**src/rtl/enc_pkg.sv**
```systemverilog
// enc_pkg: shared widths, index type and reference priority function for the encoder
package enc_pkg;
  localparam int ENC_IN_W = 8;
  localparam int ENC_OUT_W = $clog2(ENC_IN_W);
  typedef logic [ENC_OUT_W-1:0] idx_t;
  typedef struct packed {
    idx_t idx;
    logic any;
  } hsi_t;
  function automatic hsi_t highest_set_idx(input logic [ENC_IN_W-1:0] v);
    hsi_t r;
    r = '0;
    for (int i = ENC_IN_W - 1; i >= 0; i--)
      if (v[i] && !r.any) begin
        r.idx = idx_t'(i);
        r.any = 1'b1;
      end
    return r;
  endfunction
endpackage

```
**src/rtl/encoder_8to3_core.sv**
```systemverilog
// prio_enc_core: combinational priority encoder, highest set bit wins, plus any/multi flags
module prio_enc_core
  import enc_pkg::*;
#(
  parameter int IN_W = ENC_IN_W,
  parameter int OUT_W = $clog2(IN_W)
) (
  input  logic [IN_W-1:0]  in,
  output logic [OUT_W-1:0] idx,
  output logic             any,
  output logic             multi
);
  // ascending scan: later (higher) set bits overwrite the index
  always_comb begin
    idx = '0;
    any = 1'b0;
    multi = 1'b0;
    for (int i = 0; i < IN_W; i++)
      if (in[i]) begin
        multi = multi | any;
        any = 1'b1;
        idx = OUT_W'(i);
      end
  end
endmodule

```
**src/rtl/encoder_8to3.sv**
```systemverilog
// encoder_8to3: registered priority encoder with capture enable and async reset
module encoder_8to3
  import enc_pkg::*;
#(
  parameter int IN_W = ENC_IN_W,
  parameter int OUT_W = ENC_OUT_W
) (
  input  logic             clk,
  input  logic             rst,
  input  logic             en,
  input  logic [IN_W-1:0]  in,
  output logic [OUT_W-1:0] out,
  output logic             valid,
  output logic             multi
);
  logic [OUT_W-1:0] idx;
  logic any, mh;
  prio_enc_core #(.IN_W(IN_W), .OUT_W(OUT_W)) u_core (
    .in(in),
    .idx(idx),
    .any(any),
    .multi(mh)
  );
  always_ff @(posedge clk or posedge rst)
    if (rst) begin
      out <= '0;
      valid <= 1'b0;
      multi <= 1'b0;
    end else if (en) begin
      out <= idx;
      valid <= any;
      multi <= mh;
    end
endmodule

```
**config.mk**
```make
export PLATFORM = asap7
export DESIGN_NAME = encoder_8to3
export DESIGN_NICKNAME = d
export VERILOG_FILES = /design/src/rtl/enc_pkg.sv /design/src/rtl/encoder_8to3_core.sv /design/src/rtl/encoder_8to3.sv
export SDC_FILE = /design/constraint.sdc
export NUM_CORES = 1
export LEC_CHECK = 0
export BUFFER_PORTS_ARGS = -buffer_cell BUFx2_ASAP7_75t_R
export CAP_MARGIN = 20
export CORE_MARGIN = 3
export CORE_UTILIZATION = 30
export CORNER = BC
export CTS_BUF_LIST = BUFx8_ASAP7_75t_R
export CTS_CLUSTER_DIAMETER = 40
export DETAILED_ROUTE_END_ITERATION = 7
export PLACE_DENSITY = 0.59
export SKIP_LAST_GASP = 1
export SLEW_MARGIN = 20
export SYNTH_ARGS = -nofsm -noshare
export SYNTH_HDL_FRONTEND = slang
export SYNTH_SLANG_ARGS = --single-unit
```
**constraint.sdc**
```tcl
# times in ps, capacitances in fF
create_clock -name clk -period 120 [get_ports clk]
set_input_delay 24 -clock clk [delete_from_list [all_inputs] [get_ports clk]]
set_output_delay 24 -clock clk [all_outputs]
set_load 1 [all_outputs]
```
Word-level counts from Yosys, hierarchy flattened:

Cells that the tools add are included.

* output and inout bits: 5
* word-level logic and storage cells: 31
* register bits after elaboration: 5
* input port bits: 11

* bitwise logic cells: 6
* mux-type cells: 22

Operators with widths (number)
* $mux W1: 16
* $mux W3: 4
* $or A1 B1 Y1: 6
* $mux W2: 2

Logic depth before layout (Yosys ltp):

Gate-level depths: netlist of the first run.

* depth after elaboration: 14
* depth in mapped cells: 5
* gate-level depth less buffers: 5

Cells and area by module:

From an unflattened synthesis of the first run, not the netlist that was laid out.

* cells, all modules: 48
* area total of the unflattened synthesis: 5.307 um^2

Modules (own cells, without submodules)
* encoder_8to3: sequential area each 1.895 um^2, instances 1, cells each 28, area an instance 3.514 um^2
* prio_enc_core: sequential area each 0.000 um^2, instances 1, cells each 20, area an instance 1.793 um^2

Worst setup path after synthesis of the first run:

OpenSTA, ideal clock, no wires.

* path type: in2reg
* start: input port in[4]
* end: register multi
* slack: 14.8 ps
* library setup time: 6.8 ps
* data required time: 113.2 ps
* stages on the path: 5
* path buffers: 0
* data arrival time: 98.4 ps
* path through: OR2x6 > OR3x1 > AO21x2 > NAND2x1 > AOI22x1

* longest elaborated chain between the ends: 7
* elaborated cells on any way between the ends: 10
* those cells by class: mux (7); bitwise (3)

RTL lines
* start, declared: RTL line encoder_8to3.sv:11 `input logic [IN_W-1:0] in,`
* $mux W1: RTL line encoder_8to3_core.sv:19 `if (in[i]) begin`
* $or A1 B1 Y1: RTL line encoder_8to3_core.sv:20 `multi = multi | any;`
* $mux W1: RTL line encoder_8to3_core.sv:19
* $or A1 B1 Y1: RTL line encoder_8to3_core.sv:20
* $mux W1: RTL line encoder_8to3_core.sv:19
* $or A1 B1 Y1: RTL line encoder_8to3_core.sv:20
* $mux W1 (*): RTL line encoder_8to3_core.sv:19
* end signal, assigned: RTL line encoder_8to3.sv:32 `multi <= mh;`
* end, declared: RTL line encoder_8to3.sv:14 `output logic multi`

Every way passes the cells marked *; elsewhere a longest branch is shown, timed or not.
A chain may end at the register's enable or synchronous reset.

Worst setup path in the final report of the first run:

* start: register out[0]
* end: output port out[0]

RTL lines
* start, declared: RTL line encoder_8to3.sv:12 `output logic [OUT_W-1:0] out,`
* start signal, assigned: RTL line encoder_8to3.sv:30 `out <= idx;`

No word-level cell between the ends.

==> results of run 1 <==
[flip-flops by register name, indices dropped and copies added, names as in the netlist]
register,count
out,3
valid,1
multi,1
[synthesized netlist by cell type]
library cell,instances
OA22x2,1
OA21x2,4
AOI22x1,1
OA211x2,2
OR2x6,1
NAND2x1,1
MAJx2,1
DFFASRHQNx1,5
AO21x1,1
TIEHIx1,1
OAI22x1,1
AO21x2,1
INVx1,12
OR4x1,3
AOI21x1,2
OR5x1,1
OR3x1,2
[per-layer routing]
layer,GRT usage (%),up-vias,routed length [um],share of wire [%]
M6,0,0,0,0
M3,2.57,20,48,39
M1,-,189,-,-
M7,0,-,0,0
M5,1.98,0,14,11
M4,1.52,6,23,19
M2,2.33,205,36,30
[per-stage QoR]
step / instance area (um2) / power [W] / hold WS [ps]
6_report: 8.15 / 0.000251 / 9.06
5_1_grt: 8.15 / 0.000259 / 10.1
4_1_cts: 8.12 / 0.000253 / 8.97
3_5_place_dp: 7.30 / 0.000106 / 33.1
3_3_place_gp: 7.30 / 0.000106 / 33.1
2_1_floorplan: 5.13 / 0.0000840 / 21.8
[power groups by stage]
stage	logic (W)	clock network [W]	registers (W)
floorplan	0.0000228	0	0.0000612
global placement	0.0000443	0	0.0000614
detailed placement	0.0000445	0	0.0000615
CTS	0.0000478	0.000145	0.0000604
global route	0.0000506	0.000148	0.0000604
finish	0.0000477	0.000143	0.0000604
[worst max-delay path by stage]
stage	from	to	slack, ps
finish	out[0]	out[0]	2
global route	multi	multi	-0.5
CTS	multi	multi	0.6
detailed placement	in[3]	multi	-5
floorplan	in[4]	multi	15
global placement	in[3]	multi	-5
[worst max-delay path, cell delays in order, from the launching register on]
cell	delay, ps
DFFASRHQNx1	41
INVx1	9
BUFx3	13
[cells by family after synthesis]
group           synth area share, %
fa+ha+maj                      2.65
compound gates                 30.3
buf+inv                        10.6
flops                          38.2
simple gates                   17.4
other cells                   0.882
[cell type report]
| type | instances | area (um2) |
|---|---|---|
| flip-flops and latches | 5 | 1.90 |
| repair buffers | 21 | 1.63 |
| clock inverters | 1 | 0.0437 |
| fillers | 97 | 6.95 |
| well taps | 28 | 0.816 |
| multi-input cells | 22 | 2.49 |
| clock buffers | 3 | 0.525 |
| tie cells | 5 | 0.219 |
| inverters | 12 | 0.525 |
[repair_timing]
action / 4_1_cts / 5_1_grt
setup buffers: 2 / 0
gates resized for setup: 0 / 2
endpoints found under the hold margin: 5 / 0
endpoints found under the setup margin: 2 / 2
hold buffers: 1 / 0
==> impl_metrics.ini, run 1 <==
[run_status]
status = completed

[global_route]
grt_max_degree = 7
overflow = 0
grt_pass1_vias = 468
grt_pass1_wl_um = 192
track_usage_pct = 1.65

[route]
wire_per_inst_um = 1.26
drcViolationCount = 0
ant_nets = 0
viasPerCell = 4.33
routed_wl_um = 122
drt_iter0_drc = 4
vias = 420
firstDrtPassIters = 2

[placement]
dp_cells = 90
dpl.hpwl_um = 115
portBuffers = 15
dp_slack_ps = -5.17
globalplace.congestion = 0.511

[cells_and_area]
utilization_pct = 54.0
stdcell_count = 97
final_nets = 81
final_cell_mix = BUFx2 (14), INVx1 (13), BUFx3 (7), DFFASRHQNx1 (5), TIEHIx1 (5)
drive_gt1_share_pct = 49.3
area.growth.synth_to_final_pct = 64.4
diodes = 0
layout_commonest_cell = BUFx2

[setup_path]
rr_worst_depth = 2
critPathLaunchType = flop
crit_type = reg -> out
arrival_ps = 94
r2r_start = multi
reg2reg_slack_ps = 40
crit_path_max_fanout = 2
worst_r2r_endpoint = multi
setup.worst_path.end_class = output port
cp_data_required_time_ps = 96

[synthesis]
yosysTopAreaCell = DFFASRHQNx1
synth_area_um2 = 4.96
yosys_register_bits = 5
synth.top_cell.area_share_pct = 38.2
netlist_instances = 40
yosysSeqAreaShare_pct = 38.2
synthTopCellsByArea = DFFASRHQNx1 (38%), INVx1 (11%), OA21x2 (8.2%)
yosysUniqueCellTypes = 17
ys_warn_count = 1
avgSynthCellArea_um2 = 0.124

[power]
switching_power_w = 0.0000529
netSwitchingFraction_pct = 21.0
pwr-share-clk_pct = 57.0
p_int_w = 0.000199
powerDensity_nw_per_um2 = 30800
seqPwrFrac_pct = 24.0
share_comb_of_total_power_pct = 19.0
p_leak_nw = 4.71
irDropWorstVdd_v = 0.00800

[timing]
final.period_utilization_pct = 98.2
fin_ws_ps = 2.14
slew_viol_final = 0
setup_tns_ps = 0
tightest_slew_ps = 29.1
max_slew_margin_pct = 90.9
rsz0062_at_grt = true
layout_min_cycle_time_ps = 118
setup_viol = 0
finClkSkew_ps = 0
hold_viol_final = 0
clock.fmax_ghz = 8.48

[clock_network]
cts_max_path_buffers = 2
clk_latency_ps = 31
cts_root_buf = BUFx8
cts_max_level = 1
clkSinkCount = 5
cts_buffers = 3
cts_tree = built
clkTransAtPathRegs_ps = 7

[floorplanning]
fp-row-count = 14
die_h_um = 10.1
die_area_um2 = 101
io_pins = 16
die_width_um = 10.1
start_util_pct = 32.8
coreArea_um2 = 15.1

[run]
maxCapViolations = 0

[worst_hold_path]
min_path_type = in -> async
(Power assumes the default switching activity.)
==> run 2, diff against run 1 <==
--- a/config.mk
+++ b/config.mk
@@ -5,6 +5,7 @@
 export SDC_FILE = /design/constraint.sdc
 export NUM_CORES = 1
 export LEC_CHECK = 0
+export ABC_AREA = 1
 export BUFFER_PORTS_ARGS = -buffer_cell BUFx2_ASAP7_75t_R
 export CAP_MARGIN = 20
 export CORE_MARGIN = 3
@@ -13,7 +14,7 @@
 export CTS_BUF_LIST = BUFx8_ASAP7_75t_R
 export CTS_CLUSTER_DIAMETER = 40
 export DETAILED_ROUTE_END_ITERATION = 7
-export PLACE_DENSITY = 0.59
+export PLACE_DENSITY = 0.58
 export SKIP_LAST_GASP = 1
 export SLEW_MARGIN = 20
 export SYNTH_ARGS = -nofsm -noshare
==> run 2 against run 1 <==
Synthesized area is 15% higher. Sequential share of layout area is 2.3 points lower. Core utilization is 2.2 points lower. Combinational power is 18% higher. Global-route usage is 0.095 points lower. Clock-buffer cell count stayed put. Critical endpoint is now valid.
==> impl_metrics.ini, run 2 <==
[route]
viasPerCell = 4.20
wire_per_inst_um = 1.22
drt_iter0_drc = 5
ant_nets = 0
routed_wl_um = 128
firstDrtPassIters = 2
vias = 441
drcViolationCount = 0

[setup_path]
r2r_start = multi
crit_type = reg -> out
critical-path-max-stage-delay_ps = 41
critical_path_buf_inv_count = 2
reg2reg_slack_ps = 27
arrival_ps = 94
path_delay_family = flip-flops
critPathLaunchType = flop
rr_worst_depth = 4
startpoint = valid
worst_r2r_endpoint = multi
cp_data_required_time_ps = 96
slowest_stage = DFFASRHQNx1
setup.worst_path.end_class = output port
crit_path_max_fanout = 2
crit_chain = INVx1 > BUFx3

[timing]
rsz0062_at_grt = true
fin_ws_ps = 1.59
max_slew_margin_pct = 89.0
slew_viol_final = 0
layout_min_cycle_time_ps = 118
final.period_utilization_pct = 98.7
finClkSkew_ps = 0
setup_viol = 0
clock.fmax_ghz = 8.45
hold_viol_final = 0
setup_tns_ps = 0
tightest_slew_ps = 35.3

[synthesis]
yosysTopAreaCell = DFFASRHQNx1
synthTopCellsByArea = DFFASRHQNx1 (33%), NOR2x1 (11%), AOI21x1 (10%)
yosysSeqAreaShare_pct = 33.2
netlist_instances = 45
async_flop_share_pct = 100
synth_top_flop_cell = DFFASRHQNx1
avgSynthCellArea_um2 = 0.127
yosys_register_bits = 5
synth_area_um2 = 5.70
synth_common_cells = INVx1 (9), NOR2x1 (7), AOI21x1 (5), DFFASRHQNx1 (5), OAI21x1 (4)
ys_warn_count = 1
yosysUniqueCellTypes = 16
synth_most_common_cell = INVx1
synth.top_cell.area_share_pct = 33.2

[floorplanning]
start_util_pct = 32.6
die_h_um = 10.4
die_area_um2 = 107
fp-row-count = 15
io_pins = 16
die_width_um = 10.4
coreArea_um2 = 17.5

[global_route]
track_usage_pct = 1.56
overflow = 0
grt_max_degree = 6
grt_pass1_wl_um = 206
grt_pass1_vias = 484

[cells_and_area]
diodes = 0
reg_top3 = out: 3 flops, multi: 1 flops, valid: 1 flops
largest_reg_flops = 3
largest_register = out
layout_commonest_cell = BUFx2
final_cell_mix = BUFx2 (13), INVx1 (10), BUFx3 (9), NOR2x1 (7)
drive_gt1_share_pct = 41.3
final.fill_count = 107
seq_area_um2 = 1.90
final_nets = 87
multiInputGateArea_um2 = 3.31
area.growth.synth_to_final_pct = 58.8

[power]
powerDensity_nw_per_um2 = 28700
netSwitchingFraction_pct = 23.6
share_comb_of_total_power_pct = 21.8
p_leak_nw = 5.22
switching_power_w = 0.0000611
pwr-share-clk_pct = 55.2
seqPwrFrac_pct = 23.1
irDropWorstVdd_v = 0.0124
total_power_w = 0.000259
p_int_w = 0.000198

[clock_network]
cts_tree = built
cts_max_level = 1
cts_max_path_buffers = 2
clkTransAtPathRegs_ps = 7
cts_buffers = 3
clk_latency_ps = 31
clkSinkCount = 5
cts_root_buf = BUFx8

[worst_hold_path]
hold_path_depth = 2
min_from = en
min_path_type = in -> reg
whs_endpoint = out[1]

[placement]
dpl.hpwl_um = 116
portBuffers = 15
dp_slack_ps = 6.65
globalplace.congestion = 0.468

[run]
maxCapViolations = 0

[run_status]
status = completed
run 2: per-layer routing:
metal  GRT usage [%]  vias to the layer above  routed length (um)
M1                 -                      194                   -
M2              2.67                      223                  44
M3              2.44                       20                  51
M4              1.54                        4                  23
M5              1.19                        0                   8
M6                 0                        0                   0
M7                 0                        -                   0
run 2: cells by family (layout without fill, tap and decap cells):
family                    Yosys count  count (layout)  synth area share [%]
other                               1               5                 0.767
AOI/OAI and AO/OA                  12              12                  24.0
buffers and inverters              10              36                  7.93
DFF                                 5               5                  33.2
and+or+nand+nor                    16              16                  31.2
xor gates and xnor gates            1               1                  2.81
run 2: what timing repair did:
action | in CTS | in global routing
endpoints found under the setup margin | 3 | 5
cloned | 0 | 0
hold endpoints to repair | 5 | 0
setup buffers | 3 | 3
resized for setup | 0 | 3
hold buffers | 1 | 0
run 2: worst max path at each step:
stage,to,slack (ps),cells past startpoint
6_report,valid,2,2
5_1_grt,valid,-3,2
4_1_cts,multi,0.2,2
3_5_place_dp,multi,7,6
3_3_place_gp,multi,7,6
2_1_floorplan,out[1],30,4
run 2: per-stage QoR:
step | area (um2) | std cells | util, % | hold slack (ps)
after global routing | 9.05 | 105 | 51.7 | 6.47
after detailed placement | 7.84 | 94 | 44.8 | 33.1
final | 9.05 | 105 | 51.7 | 5.62
after floorplan | 5.88 | 49 | - | 19.3
after CTS | 8.75 | 102 | 50.0 | 5.52
after global placement | 7.84 | 94 | 44.8 | 33.1
run 2: area by class of cell:
class,instances,share of cell area [%]
clock inverter,1,0.483
tap,30,9.66
tie,5,2.42
sequential,5,20.9
clock buffer,3,5.80
multi-input combinational,29,36.6
inverter,10,4.99
timing repair buffer,22,19.2
run 2: power groups by stage:
stage	registers (W)	clock network, W	logic [W]
6_report	0.0000598	0.000143	0.0000564
5_1_grt	0.0000600	0.000148	0.0000597
4_1_cts	0.0000598	0.000144	0.0000526
3_5_place_dp	0.0000610	0	0.0000489
3_3_place_gp	0.0000609	0	0.0000486
2_1_floorplan	0.0000608	0	0.0000284
==> run 3, diff against run 2 <==
--- a/config.mk
+++ b/config.mk
@@ -8,13 +8,13 @@
 export ABC_AREA = 1
 export BUFFER_PORTS_ARGS = -buffer_cell BUFx2_ASAP7_75t_R
 export CAP_MARGIN = 20
-export CORE_MARGIN = 3
-export CORE_UTILIZATION = 30
+export CORE_AREA = 3 3 7.1 7.3
 export CORNER = BC
 export CTS_BUF_LIST = BUFx8_ASAP7_75t_R
 export CTS_CLUSTER_DIAMETER = 40
 export DETAILED_ROUTE_END_ITERATION = 7
-export PLACE_DENSITY = 0.58
+export DIE_AREA = 0 0 10.1 10.3
+export PLACE_DENSITY = 0.64
 export SKIP_LAST_GASP = 1
 export SLEW_MARGIN = 20
 export SYNTH_ARGS = -nofsm -noshare
==> run 3 against run 2 <==
Critical endpoint unchanged. Core utilization increased by 3.4 points. Clock skew unchanged. Register-to-register slack improved by 2 ps. Largest power group unchanged. Critical path type unchanged. Sequential cell count unchanged.
==> impl_metrics.ini, run 3 (synthesis gave the netlist of run 2 again) <==
[power]
p_leak_nw = 5.20
irDropWorstVdd_v = 0.00981
powerDensity_nw_per_um2 = 28500

[timing]
tightest_slew_ps = 34.4
fin_ws_ps = 0.797
max_slew_margin_pct = 89.3
slew_viol_final = 0
setup_tns_ps = 0
finClkSkew_ps = 0
rsz0062_at_grt = true
layout_min_cycle_time_ps = 119
hold_slack_ps = 5.65
setup_viol = 0
clock.fmax_ghz = 8.39
final.period_utilization_pct = 99.3
hold_viol_final = 0

[cells_and_area]
reg_top3 = out: 3 flops, multi: 1 flops, valid: 1 flops
area.growth.synth_to_final_pct = 58.6
utilization_pct = 55.1
final_cell_mix = BUFx2 (14), INVx1 (10), BUFx3 (8), NOR2x1 (7)
diodes = 0
largest_reg_flops = 3
drive_gt1_share_pct = 41.3
final_nets = 87
layout_commonest_cell = BUFx2
largest_register = out

[global_route]
grt_pass1_vias = 468
grt_max_degree = 6
grt_pass1_wl_um = 201
track_usage_pct = 1.60
overflow = 0

[run_status]
status = completed

[setup_path]
critPathLaunchType = flop
startpoint = valid
rr_worst_depth = 4
crit_path_max_fanout = 2
crit_end = valid
arrival_ps = 95
reg2reg_slack_ps = 29
cp_data_required_time_ps = 96
crit_type = reg -> out
critical-path-max-stage-delay_ps = 42
slowest_stage = DFFASRHQNx1
crit_chain = INVx1 > BUFx3
r2r_start = out[0]
setup.worst_path.end_class = output port
worst_r2r_endpoint = out[0]

[placement]
dp_slack_ps = 6.30
portBuffers = 15
globalplace.congestion = 0.471
dpl.hpwl_um = 118

[floorplanning]
die_width_um = 10.1
die_area_um2 = 104
fp-row-count = 15
die_h_um = 10.3
io_pins = 16
coreArea_um2 = 16.4
start_util_pct = 34.8

[clock_network]
cts_root_buf = BUFx8
clkTransAtPathRegs_ps = 7
clk_latency_ps = 31
cts_tree = built
cts_max_level = 1
cts_max_path_buffers = 2
clkSinkCount = 5
cts_buffers = 3

[route]
m2_length_um = 42
viasPerCell = 4.20
drcViolationCount = 0
routed_wl_um = 125
vias = 441
ant_nets = 0
firstDrtPassIters = 2
wire_per_inst_um = 1.19
wl_m4_um = 26
routed-wl-m3_um = 44
drt_iter0_drc = 4

[worst_hold_path]
hold_path_depth = 2
min_path_type = in -> reg

[run]
maxCapViolations = 0
==> run 3: cell types whose count changed in the layout (fill, tap and decap cells not counted) <==
cell	previous run	this run
BUFx2	13	14
BUFx3	9	8
==> run 3: worst min path at each step <==
stage          start  endpoint  slack [ps]
2_1_floorplan     en    out[1]          19
5_1_grt           en    out[1]           6
3_5_place_dp     rst     valid          33
3_3_place_gp     rst    out[0]          33
4_1_cts           en    out[1]           6
6_report          en    out[1]           6
==> run 3: area by class of cell <==
| type | count | area, um2 |
|---|---|---|
| flip-flops and latches | 5 | 1.90 |
| clock inverters | 1 | 0.0437 |
| inverters | 10 | 0.452 |
| well taps | 30 | 0.875 |
| fillers | 118 | 7.36 |
| tie cells | 5 | 0.219 |
| clock buffers | 3 | 0.525 |
| repair buffers | 22 | 1.72 |
| multi-input cells | 29 | 3.31 |
==> run 3: per-layer routing <==
layer	global-route usage, %	share of wire (%)
M4	1.69	21
M7	0	0
M2	2.52	34
M6	0	0
M5	1.60	9.6
M3	2.35	35
==> run 3: through the flow <==
stage          area (um2)  instances  total power (W)
5_1_grt              9.04        105         0.000266
2_1_floorplan        5.88         49        0.0000891
4_1_cts              8.75        102         0.000257
3_3_place_gp         7.84         94         0.000110
6_report             9.04        105         0.000258
3_5_place_dp         7.84         94         0.000110
==> run 3: power breakdown <==
group | switching, W | internal (W)
Clock | 0.0000291 | 0.000114
Combinational | 0.0000304 | 0.0000246
Sequential | 0.00000132 | 0.0000585
Total | 0.0000608 | 0.000197
==> run 3: critical path: cells and delay by family, from the launching register on <==
family	cells	cell delay (ps)
buffers and inverters	2	22
DFF	1	42
==> run 3: timing repair <==
action / 4_1_cts / 5_1_grt
resized for setup: 0 / 2
hold buffers: 1 / 0
setup endpoints to repair: 3 / 5
pin swaps: 0 / 0
hold endpoints to repair: 5 / 0
setup buffers: 3 / 3
